This run uses the ASAP7 PDK with modified .lib files. The gates' delay, capacitance and power values were changed, so the results differ from those of the original ASAP7. The other PDK files (.lef, .gds, wire RC) are unchanged.

<file path="config.mk">
export PLATFORM = asap7
export DESIGN_NAME = arc4_encrypt
export DESIGN_NICKNAME = d
export VERILOG_FILES = /design/src/rtl/arc4_pkg.sv /design/src/rtl/arc4_sbox.sv /design/src/rtl/arc4_encrypt.sv
export SDC_FILE = /design/constraint.sdc
export NUM_CORES = 2
export LEC_CHECK = 0
export BC_NLDM_LIB_FILES = /design/modified/asap7sc7p5t_AO_RVT_FF_nldm_211120.lib /design/modified/asap7sc7p5t_INVBUF_RVT_FF_nldm_220122.lib /design/modified/asap7sc7p5t_OA_RVT_FF_nldm_211120.lib /design/modified/asap7sc7p5t_SIMPLE_RVT_FF_nldm_211120.lib /design/modified/asap7sc7p5t_SEQ_RVT_FF_nldm_220123.lib
export BUFFER_PORTS_ARGS = -buffer_cell BUFx2_ASAP7_75t_R
export CORE_AREA = 1 1 61.6 86
export CORNER = BC
export DETAILED_ROUTE_END_ITERATION = 6
export DIE_AREA = 0 0 62.6 87
export GPL_TIMING_DRIVEN = 1
export PLACE_DENSITY_LB_ADDON = 0.05
export SLEW_MARGIN = 20
export SYNTH_ARGS = -nofsm -noshare
export SYNTH_HDL_FRONTEND = slang
export SYNTH_SLANG_ARGS = --single-unit
</file>
<file path="constraint.sdc">
# times in ps, capacitances in fF
create_clock -name clk -period 730 [get_ports clk]
set_clock_uncertainty 5 [all_clocks]
set_input_delay 36.5 -clock clk [delete_from_list [all_inputs] [get_ports clk]]
set_output_delay 36.5 -clock clk [all_outputs]
set_load 5 [all_outputs]
</file>
<file path="src/rtl/arc4_pkg.sv">
// Shared ARC4 definitions: controller states, S-box size and the byte type.
// Kept free of encrypt-specific items so the cracking block can import it as-is.
package arc4_pkg;
  localparam int SBOX_SIZE = 256;

  typedef logic [7:0] byte_t;

  typedef enum logic [2:0] {
    ST_IDLE,
    ST_INIT,
    ST_KSA,
    ST_LEN,
    ST_PRGA
  } arc4_state_e;
endpackage

</file>
<file path="src/rtl/arc4_sbox.sv">
// ARC4 S-box: 256x8 single-port RAM, write-enable, one-cycle synchronous read.
module arc4_sbox
  import arc4_pkg::*;
(
  input  logic  clk,
  input  byte_t addr,
  input  byte_t wrdata,
  input  logic  wren,
  output byte_t rddata
);
  byte_t mem [SBOX_SIZE];

  always_ff @(posedge clk) begin
    if (wren) mem[addr] <= wrdata;
    rddata <= mem[addr];
  end
endmodule

</file>
<file path="src/rtl/arc4_encrypt.sv">
// ARC4 encryptor for length-prefixed messages, built around one single-port S-box.
// Optional ARC4_ENCRYPT_CYCLE_CNT_EN adds a saturating 16-bit busy-cycle counter port.
module arc4_encrypt
  import arc4_pkg::*;
#(
  parameter int KEY_BYTES = 3
) (
  input  logic                   clk,
  input  logic                   rst,
  input  logic                   en,
  output logic                   rdy,
  input  logic [8*KEY_BYTES-1:0] key,
  output logic [7:0]             pt_addr,
  input  logic [7:0]             pt_rddata,
  output logic [7:0]             ct_addr,
  output logic [7:0]             ct_wrdata,
`ifdef ARC4_ENCRYPT_CYCLE_CNT_EN
  output logic [15:0]            cycles,
`endif
  output logic                   ct_wren
);
  arc4_state_e state, state_nx;
  logic [2:0]  ph, ph_nx;
  logic [8*KEY_BYTES-1:0] key_q;
  byte_t cnt, j, k, len, si, sj, ptb, kidx;
  byte_t s_addr, s_wdata, s_rd, key_byte, j_ksa, j_prga, i_nx;
  logic  s_we;

  arc4_sbox u_sbox (
    .clk    (clk),
    .addr   (s_addr),
    .wrdata (s_wdata),
    .wren   (s_we),
    .rddata (s_rd)
  );

  always_comb begin
    key_byte = '0;
    for (int b = 0; b < KEY_BYTES; b++)
      if (kidx == b[7:0]) key_byte = key_q[8*(KEY_BYTES-1-b) +: 8];
  end

  assign j_ksa  = j + s_rd + key_byte;
  assign j_prga = j + s_rd;
  assign i_nx   = cnt + 8'd1;

  always_ff @(posedge clk or posedge rst) begin
    if (rst) begin
      state <= ST_IDLE;
      ph    <= '0;
    end else begin
      state <= state_nx;
      ph    <= ph_nx;
    end
  end

  // Each KSA step is read i / read j / write i / write j; PRGA adds the key-stream lookup.
  always_comb begin
    state_nx  = state;
    ph_nx     = ph;
    s_addr    = '0;
    s_wdata   = '0;
    s_we      = 1'b0;
    rdy       = 1'b0;
    pt_addr   = '0;
    ct_addr   = '0;
    ct_wrdata = '0;
    ct_wren   = 1'b0;
    unique case (state)
      ST_IDLE: begin
        rdy = 1'b1;
        if (en) begin
          state_nx = ST_INIT;
          ph_nx    = '0;
        end
      end
      ST_INIT: begin
        s_addr  = cnt;
        s_wdata = cnt;
        s_we    = 1'b1;
        if (cnt == 8'hFF) state_nx = ST_KSA;
      end
      ST_KSA: begin
        case (ph)
          3'd0: begin s_addr = cnt; ph_nx = 3'd1; end
          3'd1: begin s_addr = j_ksa; ph_nx = 3'd2; end
          3'd2: begin s_addr = cnt; s_wdata = s_rd; s_we = 1'b1; ph_nx = 3'd3; end
          default: begin
            s_addr  = j;
            s_wdata = si;
            s_we    = 1'b1;
            ph_nx   = 3'd0;
            if (cnt == 8'hFF) state_nx = ST_LEN;
          end
        endcase
      end
      ST_LEN: begin
        if (ph == 3'd0) begin
          ph_nx = 3'd1;
        end else begin
          ct_wren   = 1'b1;
          ct_wrdata = pt_rddata;
          ph_nx     = 3'd0;
          state_nx  = (pt_rddata == 8'h00) ? ST_IDLE : ST_PRGA;
        end
      end
      ST_PRGA: begin
        pt_addr = k;
        case (ph)
          3'd0: begin s_addr = i_nx; ph_nx = 3'd1; end
          3'd1: begin s_addr = j_prga; ph_nx = 3'd2; end
          3'd2: begin s_addr = cnt; s_wdata = s_rd; s_we = 1'b1; ph_nx = 3'd3; end
          3'd3: begin s_addr = j; s_wdata = si; s_we = 1'b1; ph_nx = 3'd4; end
          3'd4: begin s_addr = si + sj; ph_nx = 3'd5; end
          default: begin
            ct_wren   = 1'b1;
            ct_addr   = k;
            ct_wrdata = ptb ^ s_rd;
            ph_nx     = 3'd0;
            if (k == len) state_nx = ST_IDLE;
          end
        endcase
      end
      default: state_nx = ST_IDLE;
    endcase
  end

  always_ff @(posedge clk or posedge rst) begin
    if (rst) begin
      key_q <= '0;
      cnt   <= '0;
      j     <= '0;
      k     <= '0;
      len   <= '0;
      si    <= '0;
      sj    <= '0;
      ptb   <= '0;
      kidx  <= '0;
    end else begin
      case (state)
        ST_IDLE: if (en) begin
          key_q <= key;
          cnt   <= '0;
        end
        ST_INIT: begin
          cnt  <= i_nx;   // wraps to 0, which is KSA's first i
          j    <= '0;
          kidx <= '0;
        end
        ST_KSA: begin
          if (ph == 3'd1) begin
            si <= s_rd;
            j  <= j_ksa;
          end
          if (ph == 3'd3) begin
            cnt  <= i_nx;
            kidx <= (kidx == 8'(KEY_BYTES-1)) ? 8'd0 : kidx + 8'd1;
          end
        end
        ST_LEN: if (ph != 3'd0) begin
          len <= pt_rddata;
          cnt <= '0;
          j   <= '0;
          k   <= 8'd1;
        end
        ST_PRGA: begin
          case (ph)
            3'd0: cnt <= i_nx;
            3'd1: begin
              si  <= s_rd;
              j   <= j_prga;
              ptb <= pt_rddata;
            end
            3'd2: sj <= s_rd;
            3'd5: k  <= k + 8'd1;
            default: ;
          endcase
        end
        default: ;
      endcase
    end
  end

`ifdef ARC4_ENCRYPT_CYCLE_CNT_EN
  always_ff @(posedge clk or posedge rst) begin
    if (rst)
      cycles <= '0;
    else if (state == ST_IDLE && en)
      cycles <= '0;
    else if (state != ST_IDLE && cycles != 16'hFFFF)
      cycles <= cycles + 16'd1;
  end
`endif
endmodule

</file>
<file path="asap7_excerpts/config.mk">
# Excerpt of asap7/config.mk
# A value set with ?= is a default, which the design's own settings replace.
export DONT_USE_CELLS          = *x1p*_ASAP7* *xp*_ASAP7*
export DONT_USE_CELLS          += SDF* ICG*
export MIN_ROUTING_LAYER       ?= M2
export MIN_CLK_ROUTING_LAYER   ?= M4
export MAX_ROUTING_LAYER       ?= M7
</file>
<file path="asap7_excerpts/tech.lef">
# Excerpt of asap7/lef/asap7_tech_1x_201209.lef
LAYER M1
  TYPE ROUTING ;
  DIRECTION VERTICAL ;
  PITCH 0.036 ;
  WIDTH 0.018 ;
END M1
LAYER M2
  TYPE ROUTING ;
  DIRECTION HORIZONTAL ;
  WIDTH 0.018 ;
  PITCH 0.045 0.036 ;
END M2
LAYER M3
  TYPE ROUTING ;
  DIRECTION VERTICAL ;
  PITCH 0.036 ;
  WIDTH 0.018 ;
END M3
LAYER M4
  TYPE ROUTING ;
  DIRECTION HORIZONTAL ;
  PITCH 0.048 ;
  WIDTH 0.024 ;
END M4
LAYER M5
  TYPE ROUTING ;
  DIRECTION VERTICAL ;
  PITCH 0.048 ;
  WIDTH 0.024 ;
END M5
LAYER M6
  TYPE ROUTING ;
  DIRECTION HORIZONTAL ;
  PITCH 0.064 ;
  WIDTH 0.032 ;
END M6
LAYER M7
  TYPE ROUTING ;
  DIRECTION VERTICAL ;
  PITCH 0.064 ;
  WIDTH 0.032 ;
  TYPE ROUTING ;
  DIRECTION VERTICAL ;
END M7
# Excerpt of asap7/lef/asap7sc7p5t_28_R_1x_220121a.lef
SITE asap7sc7p5t
  CLASS CORE ;
  SIZE 0.054 BY 0.270 ;
END asap7sc7p5t
</file>
<file path="asap7_excerpts/setRC.tcl">
# Excerpt of asap7/setRC.tcl
# Resistance in kohm and capacitance in fF, per um of wire. Final timing uses extracted values instead.
set_layer_rc -layer M2 -resistance 4.62311E-02 -capacitance 1.84542E-01
set_layer_rc -layer M3 -resistance 3.63251E-02 -capacitance 1.53955E-01
set_layer_rc -layer M4 -resistance 2.03083E-02 -capacitance 1.89434E-01
set_layer_rc -layer M5 -resistance 1.93005E-02 -capacitance 1.71593E-01
set_layer_rc -layer M6 -resistance 1.18619E-02 -capacitance 1.76146E-01
set_layer_rc -layer M7 -resistance 1.25311E-02 -capacitance 1.47030E-01
set_wire_rc -signal -resistance 3.23151E-02 -capacitance 1.73323E-01
set_wire_rc -clock -resistance 5.13971E-02 -capacitance 1.44549E-01
</file>
<file path="asap7_excerpts/modified/cells.lib">
/* Modified .lib (not the original ASAP7 values) */
/* Excerpt of the modified library that the flow read. Cells: for some kinds of gate, the type with
   the most instances after synthesis. It also covers part of the worst setup path after synthesis.
   Some of that path's arcs have their delay table, with only the index points near the path's slews
   and loads. The other tables are samples, cut to their first index points. All files have the
   units and conditions of the first. Other cells, attributes and tables are omitted. */
/* /design/modified/asap7sc7p5t_AO_RVT_FF_nldm_211120.lib (modified) */
library (asap7sc7p5t_AO_RVT_FF_nldm_211120) {
  delay_model : table_lookup;
  capacitive_load_unit (1,ff);
  leakage_power_unit : "1pW";
  time_unit : "1ps";
  voltage_unit : "1V";
  nom_voltage : 0.77;
  lu_table_template (delay_template_7x7_x1) {
    variable_1 : input_net_transition;
    variable_2 : total_output_net_capacitance;
  }
  cell (AO21x1_ASAP7_75t_R) {
    area : 0.08748;
    leakage_power () {
      value : 155.009;
    }
    pin (Y) {
      direction : output;
      function : "(A1 * A2) + (B)";
      max_capacitance : 46.08;
      timing () {
        related_pin : "A1";
        timing_sense : positive_unate;
        timing_type : combinational;
        cell_rise (delay_template_7x7_x1) {
          index_1 ("5, 10, 20");
          index_2 ("0.72, 1.44, 2.88");
          values ( \
            "10.9519, 12.9723, 16.5911", \
            "11.7317, 13.7554, 17.3694", \
            "13.0228, 15.0835, 18.736" \
          );
        }
      }
    }
    pin (A1) {
      direction : input;
      capacitance : 0.545607;
      rise_capacitance : 0.545607;
      fall_capacitance : 0.538205;
    }
    pin (A2) {
      direction : input;
      capacitance : 0.558072;
      rise_capacitance : 0.558072;
      fall_capacitance : 0.557921;
    }
    pin (B) {
      direction : input;
      capacitance : 0.558327;
      rise_capacitance : 0.5516;
      fall_capacitance : 0.558327;
    }
  }
}
/* /design/modified/asap7sc7p5t_INVBUF_RVT_FF_nldm_220122.lib (modified) */
library (asap7sc7p5t_INVBUF_RVT_FF_nldm_211120) {
  lu_table_template (delay_template_7x7_x1) {
    variable_1 : input_net_transition;
    variable_2 : total_output_net_capacitance;
  }
  cell (BUFx2_ASAP7_75t_R) {
    area : 0.0729;
    leakage_power () {
      value : 134.817;
    }
    pin (Y) {
      direction : output;
      function : "A";
      max_capacitance : 92.16;
      timing () {
        related_pin : "A";
        timing_sense : positive_unate;
        timing_type : combinational;
        cell_fall (delay_template_7x7_x1) {
          index_1 ("5, 10, 20, 40");
          index_2 ("5.76, 11.52, 23.04");
          values ( \
            "18.8384, 25.5721, 38.627", \
            "20.4004, 27.1321, 40.2015", \
            "23.4433, 30.134, 43.1962", \
            "28.306, 35.0846, 48.1635" \
          );
        }
      }
    }
    pin (A) {
      direction : input;
      capacitance : 0.652057;
      rise_capacitance : 0.652057;
      fall_capacitance : 0.651678;
    }
  }
  cell (INVx1_ASAP7_75t_R) {
    area : 0.04374;
    leakage_power () {
      value : 46.9673;
    }
    pin (Y) {
      direction : output;
      function : "!A";
      max_capacitance : 46.08;
      timing () {
        related_pin : "A";
        timing_sense : negative_unate;
        timing_type : combinational;
        cell_rise (delay_template_7x7_x1) {
          index_1 ("5, 10");
          index_2 ("0.72, 1.44, 2.88");
          values ( \
            "4.11845, 5.68443, 8.75088", \
            "5.29046, 7.01793, 10.0706" \
          );
        }
      }
    }
    pin (A) {
      direction : input;
      capacitance : 0.64953;
      rise_capacitance : 0.649494;
      fall_capacitance : 0.64953;
    }
  }
}
/* /design/modified/asap7sc7p5t_OA_RVT_FF_nldm_211120.lib (modified) */
library (asap7sc7p5t_OA_RVT_FF_nldm_211120) {
  lu_table_template (delay_template_7x7_x1) {
    variable_1 : input_net_transition;
    variable_2 : total_output_net_capacitance;
  }
  power_lut_template (power_template_7x7_x1) {
    variable_1 : input_transition_time;
    variable_2 : total_output_net_capacitance;
  }
  cell (OA21x2_ASAP7_75t_R) {
    area : 0.10206;
    leakage_power () {
      value : 220.211;
    }
    pin (Y) {
      direction : output;
      function : "(A1 * B) + (A2 * B)";
      max_capacitance : 92.16;
      timing () {
        related_pin : "A1";
        timing_sense : positive_unate;
        timing_type : combinational;
        cell_fall (delay_template_7x7_x1) {
          index_1 ("5, 10, 20");
          index_2 ("1.44, 2.88");
          values ( \
            "9.17395, 10.5162", \
            "9.75002, 11.0895", \
            "10.9375, 12.2729" \
          );
        }
      }
      internal_power () {
        related_pin : "B";
        when : "(!A1 * A2)";
        rise_power (power_template_7x7_x1) {
          index_1 ("5, 10");
          index_2 ("1.44, 2.88, 5.76");
          values ( \
            "0.137082, 0.143426, 0.150495", \
            "0.133357, 0.13928, 0.146725" \
          );
        }
      }
    }
    pin (A1) {
      direction : input;
      capacitance : 0.575072;
      rise_capacitance : 0.567412;
      fall_capacitance : 0.575072;
    }
    pin (A2) {
      direction : input;
      capacitance : 0.603096;
      rise_capacitance : 0.603096;
      fall_capacitance : 0.603032;
    }
    pin (B) {
      direction : input;
      capacitance : 0.591779;
      rise_capacitance : 0.591779;
      fall_capacitance : 0.585204;
    }
  }
}
/* /design/modified/asap7sc7p5t_SIMPLE_RVT_FF_nldm_211120.lib (modified) */
library (asap7sc7p5t_SIMPLE_RVT_FF_nldm_250407) {
  lu_table_template (delay_template_7x7) {
    variable_1 : input_net_transition;
    variable_2 : total_output_net_capacitance;
  }
  power_lut_template (power_template_7x7) {
    variable_1 : input_transition_time;
    variable_2 : total_output_net_capacitance;
  }
  cell (AND2x2_ASAP7_75t_R) {
    area : 0.08748;
    pin (Y) {
      direction : output;
      function : "(A * B)";
      max_capacitance : 92.16;
      timing () {
        related_pin : "A";
        timing_sense : positive_unate;
        timing_type : combinational;
        cell_rise (delay_template_7x7) {
          index_1 ("10, 20, 40");
          index_2 ("1.44, 2.88, 5.76");
          values ( \
            "8.75745, 10.1618, 12.5835", \
            "9.73538, 11.1472, 13.576", \
            "11.1419, 12.5816, 15.0535" \
          );
        }
      }
    }
    pin (A) {
      direction : input;
      capacitance : 0.757806;
      rise_capacitance : 0.757806;
      fall_capacitance : 0.742676;
    }
    pin (B) {
      direction : input;
      capacitance : 0.773195;
      rise_capacitance : 0.772026;
      fall_capacitance : 0.773195;
    }
  }
  cell (AND3x1_ASAP7_75t_R) {
    area : 0.08748;
    cell_leakage_power : 75.4443;
    leakage_power () {
      value : 75.4443;
    }
    pin (Y) {
      direction : output;
      function : "(A * B * C)";
      max_capacitance : 46.08;
    }
    pin (A) {
      direction : input;
      capacitance : 0.875451;
      rise_capacitance : 0.874245;
      fall_capacitance : 0.875451;
    }
    pin (B) {
      direction : input;
      capacitance : 0.820679;
      rise_capacitance : 0.820679;
      fall_capacitance : 0.80571;
    }
    pin (C) {
      direction : input;
      capacitance : 0.864859;
      rise_capacitance : 0.864859;
      fall_capacitance : 0.848861;
    }
  }
  cell (FAx1_ASAP7_75t_R) {
    area : 0.20412;
    pin (CON) {
      direction : output;
      function : "(!A * !B) + (!A * !CI) + (!B * !CI)";
      max_capacitance : 46.08;
    }
    pin (SN) {
      direction : output;
      function : "(A * B * !CI) + (A * !B * CI) + (!A * B * CI) + (!A * !B * !CI)";
      max_capacitance : 46.08;
      timing () {
        related_pin : "B";
        timing_sense : non_unate;
        timing_type : combinational;
        cell_rise (delay_template_7x7) {
          index_1 ("10, 20, 40");
          index_2 ("0.72, 1.44");
          values ( \
            "14.8412, 20.0015", \
            "16.4708, 21.6759", \
            "19.1546, 24.7822" \
          );
        }
      }
    }
    pin (A) {
      direction : input;
      capacitance : 2.18631;
      rise_capacitance : 2.18631;
      fall_capacitance : 2.1843;
    }
    pin (B) {
      direction : input;
      capacitance : 2.39892;
      rise_capacitance : 2.39542;
      fall_capacitance : 2.39892;
    }
    pin (CI) {
      direction : input;
      capacitance : 1.76688;
      rise_capacitance : 1.76447;
      fall_capacitance : 1.76688;
    }
  }
  cell (MAJx2_ASAP7_75t_R) {
    area : 0.13122;
    cell_leakage_power : 258.147;
    leakage_power () {
      value : 258.147;
    }
    pin (Y) {
      direction : output;
      function : "(A * B) + (A * C) + (B * C)";
      max_capacitance : 92.16;
    }
    pin (A) {
      direction : input;
      capacitance : 0.706295;
      rise_capacitance : 0.706295;
      fall_capacitance : 0.705968;
    }
    pin (B) {
      direction : input;
      capacitance : 1.33825;
      rise_capacitance : 1.32643;
      fall_capacitance : 1.33825;
    }
    pin (C) {
      direction : input;
      capacitance : 1.15245;
      rise_capacitance : 1.14973;
      fall_capacitance : 1.15245;
    }
  }
  cell (NAND2x1_ASAP7_75t_R) {
    area : 0.08748;
    cell_leakage_power : 67.9112;
    leakage_power () {
      value : 67.9112;
    }
    pin (Y) {
      direction : output;
      function : "(!A) + (!B)";
      max_capacitance : 46.08;
      timing () {
        related_pin : "B";
        timing_sense : negative_unate;
        timing_type : combinational;
        cell_fall (delay_template_7x7) {
          index_1 ("5, 10, 20");
          index_2 ("2.88, 5.76, 11.52, 23.04");
          values ( \
            "7.94044, 12.7828, 22.405, 41.639", \
            "9.18511, 14.0394, 23.6919, 42.9038", \
            "11.4738, 16.5795, 26.2364, 45.4753" \
          );
        }
      }
      internal_power () {
        related_pin : "B";
        rise_power (power_template_7x7) {
          index_1 ("5, 10");
          index_2 ("0.72, 1.44, 2.88");
          values ( \
            "0.194244, 0.212372, 0.228958", \
            "0.177162, 0.19289, 0.211183" \
          );
        }
      }
    }
    pin (A) {
      direction : input;
      capacitance : 1.11135;
      rise_capacitance : 1.11135;
      fall_capacitance : 1.07667;
    }
    pin (B) {
      direction : input;
      capacitance : 1.11297;
      rise_capacitance : 1.11131;
      fall_capacitance : 1.11297;
    }
  }
  cell (NOR2x1_ASAP7_75t_R) {
    area : 0.08748;
    cell_leakage_power : 85.3236;
    leakage_power () {
      value : 85.3236;
    }
    pin (Y) {
      direction : output;
      function : "(!A * !B)";
      max_capacitance : 46.08;
      timing () {
        related_pin : "A";
        timing_sense : negative_unate;
        timing_type : combinational;
        cell_rise (delay_template_7x7) {
          index_1 ("5, 10");
          index_2 ("0.72, 1.44");
          values ( \
            "5.07968, 6.49394", \
            "5.9921, 7.4515" \
          );
        }
      }
    }
    pin (A) {
      direction : input;
      capacitance : 1.26375;
      rise_capacitance : 1.22119;
      fall_capacitance : 1.26375;
    }
    pin (B) {
      direction : input;
      capacitance : 1.28086;
      rise_capacitance : 1.28086;
      fall_capacitance : 1.27859;
    }
  }
  cell (OR2x2_ASAP7_75t_R) {
    area : 0.08748;
    pin (Y) {
      direction : output;
      function : "(A) + (B)";
      max_capacitance : 92.16;
      timing () {
        related_pin : "A";
        timing_sense : positive_unate;
        timing_type : combinational;
        cell_rise (delay_template_7x7) {
          index_1 ("10, 20");
          index_2 ("1.44, 2.88, 5.76");
          values ( \
            "15.686, 18.0117, 22.1299", \
            "18.598, 20.9237, 25.031" \
          );
        }
      }
    }
    pin (A) {
      direction : input;
      capacitance : 0.562637;
      rise_capacitance : 0.550281;
      fall_capacitance : 0.562637;
    }
    pin (B) {
      direction : input;
      capacitance : 0.560601;
      rise_capacitance : 0.560601;
      fall_capacitance : 0.560042;
    }
  }
  cell (OR4x1_ASAP7_75t_R) {
    area : 0.10206;
    cell_leakage_power : 126.337;
    leakage_power () {
      value : 126.337;
    }
    pin (Y) {
      direction : output;
      function : "(A) + (B) + (C) + (D)";
      max_capacitance : 46.08;
    }
    pin (A) {
      direction : input;
      capacitance : 0.643791;
      rise_capacitance : 0.643791;
      fall_capacitance : 0.642272;
    }
    pin (B) {
      direction : input;
      capacitance : 0.601372;
      rise_capacitance : 0.590101;
      fall_capacitance : 0.601372;
    }
    pin (C) {
      direction : input;
      capacitance : 0.600087;
      rise_capacitance : 0.587673;
      fall_capacitance : 0.600087;
    }
    pin (D) {
      direction : input;
      capacitance : 0.617834;
      rise_capacitance : 0.604337;
      fall_capacitance : 0.617834;
    }
  }
  cell (TIEHIx1_ASAP7_75t_R) {
    area : 0.04374;
    cell_leakage_power : 1.77293;
    leakage_power () {
      value : 1.77293;
    }
    pin (H) {
      direction : output;
      function : "1";
    }
  }
  cell (XOR2x2_ASAP7_75t_R) {
    area : 0.16038;
    cell_leakage_power : 198.727;
    leakage_power () {
      value : 198.727;
    }
    pin (Y) {
      direction : output;
      function : "(A * !B) + (!A * B)";
      max_capacitance : 92.16;
      timing () {
        related_pin : "A";
        timing_sense : non_unate;
        timing_type : combinational;
        cell_rise (delay_template_7x7) {
          index_1 ("5, 10");
          index_2 ("1.44, 2.88");
          values ( \
            "13.8478, 15.3976", \
            "14.7275, 16.2798" \
          );
        }
      }
    }
    pin (A) {
      direction : input;
      capacitance : 0.936076;
      rise_capacitance : 0.863596;
      fall_capacitance : 0.936076;
    }
    pin (B) {
      direction : input;
      capacitance : 1.01684;
      rise_capacitance : 1.01684;
      fall_capacitance : 1.01069;
    }
  }
}
/* /design/modified/asap7sc7p5t_SEQ_RVT_FF_nldm_220123.lib (modified) */
library (asap7sc7p5t_SEQ_RVT_FF_nldm_220123) {
  lu_table_template (delay_template_7x7) {
    variable_1 : input_net_transition;
    variable_2 : total_output_net_capacitance;
  }
  power_lut_template (passive_power_template_7x1) {
    variable_1 : input_transition_time;
  }
  cell (DFFASRHQNx1_ASAP7_75t_R) {
    area : 0.37908;
    pin (QN) {
      direction : output;
      function : "IQN";
      max_capacitance : 46.08;
      timing () {
        related_pin : "CLK";
        timing_sense : non_unate;
        timing_type : rising_edge;
        cell_fall (delay_template_7x7) {
          index_1 ("5, 10");
          index_2 ("0.72, 1.44");
          values ( \
            "24.1048, 26.6909", \
            "25.116, 27.7054" \
          );
        }
      }
    }
    pin (CLK) {
      direction : input;
      capacitance : 0.483026;
      rise_capacitance : 0.483026;
      fall_capacitance : 0.48284;
    }
    pin (D) {
      direction : input;
      capacitance : 0.598492;
      rise_capacitance : 0.598492;
      fall_capacitance : 0.595691;
    }
    pin (RESETN) {
      direction : input;
      capacitance : 0.770793;
      rise_capacitance : 0.770793;
      fall_capacitance : 0.768291;
    }
    pin (SETN) {
      direction : input;
      capacitance : 1.11788;
      rise_capacitance : 1.11563;
      fall_capacitance : 1.11788;
    }
    ff (IQN,IQNN) {
      clear : "!SETN";
      clocked_on : "CLK";
      next_state : "!D";
      preset : "!RESETN";
    }
  }
  cell (DFFHQNx1_ASAP7_75t_R) {
    area : 0.2916;
    leakage_power () {
      value : 280.298;
    }
    pin (QN) {
      direction : output;
      function : "IQN";
      max_capacitance : 46.08;
    }
    pin (CLK) {
      direction : input;
      capacitance : 0.50113;
      rise_capacitance : 0.496751;
      fall_capacitance : 0.50113;
      internal_power () {
        when : "(!D * !QN)";
        fall_power (passive_power_template_7x1) {
          index_1 ("5, 10, 20");
          values ( \
            "0.525555, 0.521313, 0.517537" \
          );
        }
      }
    }
    pin (D) {
      direction : input;
      capacitance : 0.596496;
      rise_capacitance : 0.596496;
      fall_capacitance : 0.594486;
    }
    ff (IQN,IQNN) {
      clocked_on : "CLK";
      next_state : "!D";
    }
  }
}
</file>
The following results are with the modified .lib, not the original.
Yosys cells after proc, flatten, opt, wreduce, memory -nomap -nowiden
Memory sizes are Yosys's and may differ from the RTL's. A register that Yosys moved wholly into a read port is not among the register bits.
Index checks and enable logic that the tools add are counted.
{ "op_classes": {"add_sub_neg": 6, "eq_ne": 26, "mux": 52, "bitwise_logic": 1, "reduce_logical": 27} }
{ "op_table": {"columns": ["operator", "count"], "rows": [
  ["two-way mux 8 bit", 18],
  ["case mux 8 bit (2 select lines)", 6],
  ["case mux 8 bit (5 select lines)", 2],
  ["case mux 8 bit (3 select lines)", 2],
  ["case mux 8 bit (4 select lines)", 1],
  ["case mux 3 bit (5 select lines)", 2],
  ["two-way mux 3 bit", 9],
  ["adder 8 x 1 -> 8 bit (second input constant)", 3],
  ["adder 8 bit", 3],
  ["inequality test 2 bit (second input constant)", 12],
  ["logical NOT 8 bit", 2],
  ["AND reduction 2 bit", 7],
  ["== test 3 x 2 -> 1 bit (second input constant)", 4],
  ["case mux 3 bit (4 select lines)", 1],
  ["== test 3 bit (second input constant)", 3],
  ["== test 8 x 1 -> 1 bit (second input constant)", 1],
  ["== test 8 x 2 -> 1 bit (second input constant)", 1],
  ["== test 8 bit", 1],
  ["== test 8 bit (second input constant)", 1],
  ["two-way mux 1 bit", 8],
  ["nonzero test 4 bit", 2],
  ["OR reduction 2 bit", 4],
  ["XOR 8 bit", 1],
  ["AND reduction 7 bit", 1],
  ["14 further kinds", 17]
]} }
{ "word_totals": {"regBits": 94, "mem_bits_rw": 2048, "inputBits": 35, "out_inout_bits": 26, "memories": 1} }
{ "memory_table": {"columns": ["name", "words", "word_bits", "read_ports", "rd_ports_with_merged_regs", "write_ports", "line", "rtl"], "rows": [
  ["u_sbox.mem", 256, 8, 1, 1, 1, "arc4_sbox.sv:11", "byte_t mem [SBOX_SIZE];"]
]} }

Depth between registers and ports, before layout
{ "logic_depth": {"word_depth": 7, "ltp_mapped": 22, "ltp_nobuf": 19} }

Modules after synthesis
A second synthesis with hierarchy kept.
{ "unflattened": {"hier_cells": 11731, "area_unflattened_um2": 1472.740} }
{ "modules_own_cells": {"columns": ["module", "n_inst", "cells_per_inst", "area_each_um2"], "rows": [
  ["arc4_sbox", 1, 10983, 1373.305],
  ["arc4_encrypt", 1, 748, 99.436]
]} }

Worst setup path before layout
OpenSTA, ideal clock, no wires.
{ "synth_timing": {"path_kind": "register -> register", "start": "reg kidx[1]", "end": "mem u_sbox.mem[57][5] (netlist name)", "setup_time_ps": 9.7, "t_arrival_ps": 359.7, "setup_slack_ps": 355.6, "path_stages_with_launch": 21, "period_less_slack_ps": 374.4, "cell_sequence": "DFFASRHQNx1 BUFx2 BUFx2 OA211x2 OA21x2 BUFx2 FAx1 OR2x2 OA222x2 AND2x2 BUFx3 BUFx2 BUFx2 AND3x1 BUFx2 AND3x1 AND2x2 NAND2x1 BUFx2 NAND2x1 OA21x2"} }
{ "synth_via": {"elab_chain_len": 7, "elab_cells_between_ends": 9, "classes_between": "1 x add/sub; 2 x eq/ne; 5 x mux; 1 x reduce/logical"} }
{ "synth_lines": {"columns": ["element", "line", "rtl"], "rows": [
  ["start, declared", "arc4_encrypt.sv:25", "byte_t cnt, j, k, len, si, sj, ptb, kidx;"],
  ["start signal, assigned", "arc4_encrypt.sv:157", "kidx <= (kidx == 8'(KEY_BYTES-1)) ? 8'd0 : kidx + 8'd1;"],
  ["logical NOT 8 bit", "arc4_encrypt.sv:40", "if (kidx == b[7:0]) key_byte = key_q[8*(KEY_BYTES-1-b) +: 8];"],
  ["two-way mux 8 bit (2 in a row)", "arc4_encrypt.sv:40", null],
  ["two-way mux 8 bit *", "arc4_encrypt.sv:40", null],
  ["adder 8 bit *", "arc4_encrypt.sv:43", "assign j_ksa = j + s_rd + key_byte;"],
  ["case mux 8 bit (2 select lines) *", "arc4_encrypt.sv:84", "case (ph)"],
  ["case mux 8 bit (3 select lines) *", "arc4_encrypt.sv:69", "unique case (state)"],
  ["end, declared", "arc4_sbox.sv:11", null]
]} }
Every way passes the cells marked *; elsewhere a longest branch is shown, timed or not.

Worst setup path after layout
{ "layout_timing": {"start": "reg state[2]", "end": "reg u_sbox.rddata[7], read port of u_sbox.mem"} }
{ "layout_via": {"elab_chain_len": 2, "elab_cells_between_ends": 4, "classes_between": "3 x eq/ne; 1 x mux"} }
{ "layout_lines": {"columns": ["element", "line", "rtl"], "rows": [
  ["start, declared", "arc4_encrypt.sv:22", "arc4_state_e state, state_nx;"],
  ["start signal, assigned", "arc4_encrypt.sv:52", "state <= state_nx;"],
  ["== test 3 bit (tied with other cells)", "arc4_encrypt.sv:69", null],
  ["case mux 8 bit (3 select lines) *", "arc4_encrypt.sv:69", null],
  ["end, declared", "arc4_sbox.sv:9", "output byte_t rddata"]
]} }
Marks and branches as above.
A chain may end at the register's enable or synchronous reset.

The excerpt's cells in the synthesized netlist
{ "synth_cell_usage": {"columns": ["cell", "count", "area_um2"], "rows": [
  ["NAND2x1", 2224, 194.556],
  ["OA21x2", 2193, 223.818],
  ["DFFHQNx1", 2056, 599.530],
  ["AND3x1", 1645, 143.905],
  ["BUFx2", 1028, 74.941],
  ["AO21x1", 339, 29.656],
  ["OR4x1", 322, 32.863],
  ["AND2x2", 126, 11.022],
  ["DFFASRHQNx1", 94, 35.634],
  ["INVx1", 60, 2.624],
  ["NOR2x1", 33, 2.887],
  ["XOR2x2", 31, 4.972],
  ["OR2x2", 25, 2.187],
  ["MAJx2", 11, 1.443],
  ["FAx1", 6, 1.225],
  ["TIEHIx1", 1, 0.044],
  ["other types (33)", 1260, 174.741],
  ["total", 11454, 1536.047]
]} }

Slew, load and delay along the worst setup path after synthesis
OpenSTA, ideal clock, no wires.
{ "synth_launch": {"path_kind": "register -> register", "launch_clock_arrival_ps": 0.0} }
{ "synth_path_arcs": {"columns": ["cell", "pins", "edges", "input_slew_ps", "fanout", "output_load_fF", "cell_delay_ps"], "rows": [
  ["DFFASRHQNx1", "CLK -> QN", "rise -> fall", 0.0, 1, 0.65, 22.8],
  ["BUFx2", "A -> Y", "fall -> fall", 9.2, 8, 6.44, 20.9],
  ["BUFx2", "A -> Y", "fall -> fall", 18.4, 10, 8.39, 26.0],
  ["OA211x2", "A2 -> Y", "fall -> fall", 23.0, 1, 0.58, 13.9],
  ["OA21x2", "A1 -> Y", "fall -> fall", 4.9, 1, 0.65, 8.4],
  ["BUFx2", "A -> Y", "fall -> fall", 3.3, 5, 6.45, 19.1],
  ["FAx1", "B -> SN", "fall -> rise", 18.4, 1, 0.55, 15.0],
  ["OR2x2", "A -> Y", "rise -> rise", 13.5, 2, 0.95, 15.9],
  ["OA222x2", "C2 -> Y", "rise -> rise", 6.6, 6, 4.48, 17.5],
  ["AND2x2", "A -> Y", "rise -> rise", 11.0, 2, 1.44, 8.9],
  ["BUFx3", "A -> Y", "rise -> rise", 5.0, 10, 6.52, 16.4],
  ["BUFx2", "A -> Y", "rise -> rise", 15.6, 10, 6.52, 22.6],
  ["BUFx2", "A -> Y", "rise -> rise", 21.6, 10, 8.26, 26.4],
  ["AND3x1", "A -> Y", "rise -> rise", 26.7, 1, 0.65, 11.6],
  ["BUFx2", "A -> Y", "rise -> rise", 5.1, 10, 8.48, 22.3],
  ["AND3x1", "C -> Y", "rise -> rise", 27.1, 4, 3.09, 15.3],
  ["AND2x2", "B -> Y", "rise -> rise", 12.9, 4, 7.96, 14.9],
  ["NAND2x1", "B -> Y", "rise -> fall", 15.4, 7, 7.33, 18.0],
  ["BUFx2", "A -> Y", "fall -> fall", 30.3, 10, 7.02, 27.4],
  ["NAND2x1", "B -> Y", "fall -> rise", 20.2, 1, 0.59, 7.9],
  ["OA21x2", "B -> Y", "rise -> rise", 8.7, 1, 0.60, 8.3]
]} }
{ "synth_capture": {"t_arrival_ps": 359.7, "required_ps": 715.3, "setup_slack_ps": 355.6} }

The following results are with the modified .lib, not the original.
==> out/results.ini <==
[finish]
drive_gt1_share_pct = 32.7
areaGrowthSynthToFinish_pct = 3.72
fin_util_pct = 31.0
fin_cells = 12200
fin_nets = 11200
final_area_um2 = 1590
antenna_cells = 0

[global_routing]
first_global_vias = 93800
grt_use_total_pct = 10.4
grtUsagem3_pct = 23.1
gr-usage-m2_pct = 24.0
use_m4_pct = 1.51
grt_pass1_wl_um = 67400
grt_busiest_layer = M2
gr-total-overflow = 0
grt_max_degree = 83

[setup_path]
critPathCaptureType = flop
critical_path_class = flop to flop
timing.critical_path.to = u_sbox.rddata[7]$_DFF_P_
reg2reg_depth = 15
cp-start-kind = flop
r2r_end = u_sbox.rddata[7]$_DFF_P_
r2r-start = state[2]$_DFFE_PP0P_
critPathMaxFanout = 77
reg2reg_slack_ps = 122
arrival_ps = 698
setup.worst_path.start = state[2]$_DFFE_PP0P_
worst_ep_required_time_ps = 820

[floorplan]
core-area_um2 = 5130
die_w_um = 62.6
initial_core_util_pct = 29.9
ioPinCount = 61
rows = 314
dieArea_um2 = 5450
die_h_um = 87

[pwr]
p_per_area_nw_per_um2 = 8920
p_leak_nw = 1770
vdd_ir_drop_max_mv = 3.68
power.total_mw = 14.2

[sta]
hold_viol = 0
rsz0062_at_grt = no
setup_violations = 0
maxSlewViolCount = 0
whs_ps = 23.3
min_period_ps = 608
worst_pin_slew_ps = 261
fin_ws_ps = 122
slew_headroom_pct = 18.3
period_share_pct = 83.3
fin_setup_tns_ps = 0
clock.fmax_mhz = 1650

[cts]
clockBufferDepth = 4
cts_tree = done
cts.sinks = 2150
cts-buffers-inserted = 110
worstSkewPairLatency_ps = 113
cts_setup_buffers = 0
htreeDepth = 3
cts.clk_slew.worst_paths_ps = 16
cts_resized = 0
cts_root_buf = BUFx16f

[synth]
netlist_instances = 11500
syn_area_um2 = 1540
syn_avg_cell_area_um2 = 0.134
async_reset_ff_share_pct = 4.37
synth_ff_type = DFFHQNx1
ys_ff_latch = 2150
ys_warn_count = 1
ys_seq_area_share_pct = 41.4
ys_types = 49

[placement]
gp_congestion = 0.566
place_hpwl_um = 30800
dpl.cell_count = 11600
dpl_worst_slack_ps = 175
placedInstanceArea_um2 = 1510
port_buffers = 60

[route]
wl_m3_um = 25700
wl_m2_um = 20200
num_vias = 109000
viasPerCell = 8.96
finalWirelength_um = 49100
m4_length_um = 2520
ant_nets = 0
drt-initial-drc-count = 2227
post_drt_wl_per_cell_um = 4.04
drtPass1Iterations = 4
route.detailed.drc = 0

[run]
max-cap-violations = 0

[outcome]
status = complete, no violations

[worst_hold_path]
hold_path_class = flop to flop

[power breakdown]
part	total [mW]	switching, mW	internal [mW]
combinational	6.44	4.41	2.03
sequential	4.43	0.511	3.92
clock	3.33	1.72	1.61
[area by class of cell]
type,instances,area [µm²]
fillers,22600,3540
well taps,944,27.5
inverters,61,2.70
tie cells,94,4.11
repair buffers,621,57.8
multi-input cells,8086,807
flip-flops and latches,2150,635
clock inverters,61,6.65
clock buffers,139,52.1
[cells in the mapped netlist (3+ instances only)]
cell type	n	area [µm²]
NAND2x1	2224	195
OA21x2	2193	224
DFFHQNx1	2056	600
AND3x1	1645	144
BUFx2	1028	74.9
AO21x1	339	29.7
OR4x1	322	32.9
AO221x1	250	36.5
OA211x2	243	28.3
AOI211x1	190	33.2
NAND2x2	160	23.3
AND2x2	126	11.0
DFFASRHQNx1	94	35.6
AOI21x1	81	9.45
BUFx6f	68	9.91
INVx1	60	2.62
BUFx3	43	3.76
AND4x1	36	3.67
NOR2x1	33	2.89
XOR2x2	31	4.97
XNOR2x2	28	4.49
OR3x1	27	2.36
OR2x2	25	2.19
AO22x1	24	3.15
OAI21x1	20	2.33
AO32x1	13	1.52
OAI22x1	12	1.75
BUFx4f	11	1.28
MAJx2	11	1.44
OA22x2	9	1.31
BUFx12f	6	1.57
FAx1	6	1.22
OA222x2	6	1.05
OA31x2	5	1.09
AO211x2	4	0.933
NAND3x1	3	0.481
NOR3x1	3	0.481
[registers in the layout (all words and copies together), names as in the netlist]
| signal | count |
|---|---|
| kidx | 8 |
| u_sbox.mem | 2048 |
| sj | 8 |
| ph | 3 |
| len | 8 |
| u_sbox.rddata | 8 |
| state | 3 |
| ptb | 8 |
| cnt | 8 |
| key_q | 24 |
| si | 8 |
| k | 8 |
| j | 8 |
[what timing repair did]
item / CTS / global route
endpoints found under the hold margin: 136 / 0
endpoints found under the setup margin: 0 / 0
hold buffers: 311 / 0
[worst max-delay path, cell delays in order (launching register included)]
cell and delay, ps:
DFFASRHQNx1 50, INVx1 25, OR3x1 72, AO21x1 30, OA21x2 13, AND2x6 17, BUFx16f 31, BUFx16f 19
BUFx6f 60, AND3x1 15, OR4x1 30, AND3x1 9, OR2x2 17, OR4x1 38, NAND3x1 21, AO221x1 21
[layout by cell type, fill, tap and decap left out, types with 190 or more instances in the layout]
master	count
BUFx2	371
AO221x1	250
AND3x1	1645
OA21x2	2193
AO21x1	337
NAND2x1	2222
OR4x1	322
AOI211x1	190
DFFHQNx1	2056
OA211x2	243
[kinds of logic (layout without fill, tap and decap cells)]
| kind of cell | Yosys count | after routing | synth area share (%) |
|---|---|---|---|
| flops | 2150 | 2150 | 41.4 |
| xor+xnor | 59 | 59 | 0.616 |
| fa+ha+maj | 17 | 17 | 0.174 |
| simple gates | 4610 | 4610 | 27.2 |
| compound gates | 3400 | 3400 | 24.5 |
| other cells | 1 | 94 | 0.00285 |
| buf+inv | 1217 | 882 | 6.13 |
[per-layer routing]
metal / share of wire [%] / vias up
M7: 0 / -
M6: 0 / 0
M5: 1.5 / 0
M4: 5.1 / 330
M3: 52 / 4526
M2: 41 / 64800
M1: - / 39300
[worst min path at each step]
stage | start | slack (ps) | endpoint | cells after the start
3_5_place_dp | u_sbox.mem[55][0]$_DFFE_PP_ | 23 | u_sbox.mem[55][0]$_DFFE_PP_ | 2
4_1_cts | key[18] | 0.9 | key_q[18]$_DFFE_PP0P_ | 11
5_1_grt | key[3] | 23 | key_q[3]$_DFFE_PP0P_ | 11
3_3_place_gp | u_sbox.mem[207][4]$_DFFE_PP_ | 23 | u_sbox.mem[207][4]$_DFFE_PP_ | 2
6_report | u_sbox.mem[19][2]$_DFFE_PP_ | 23 | u_sbox.mem[19][2]$_DFFE_PP_ | 2
2_1_floorplan | u_sbox.mem[103][0]$_DFFE_PP_ | 22 | u_sbox.mem[103][0]$_DFFE_PP_ | 2
(Power assumes the default switching activity.)
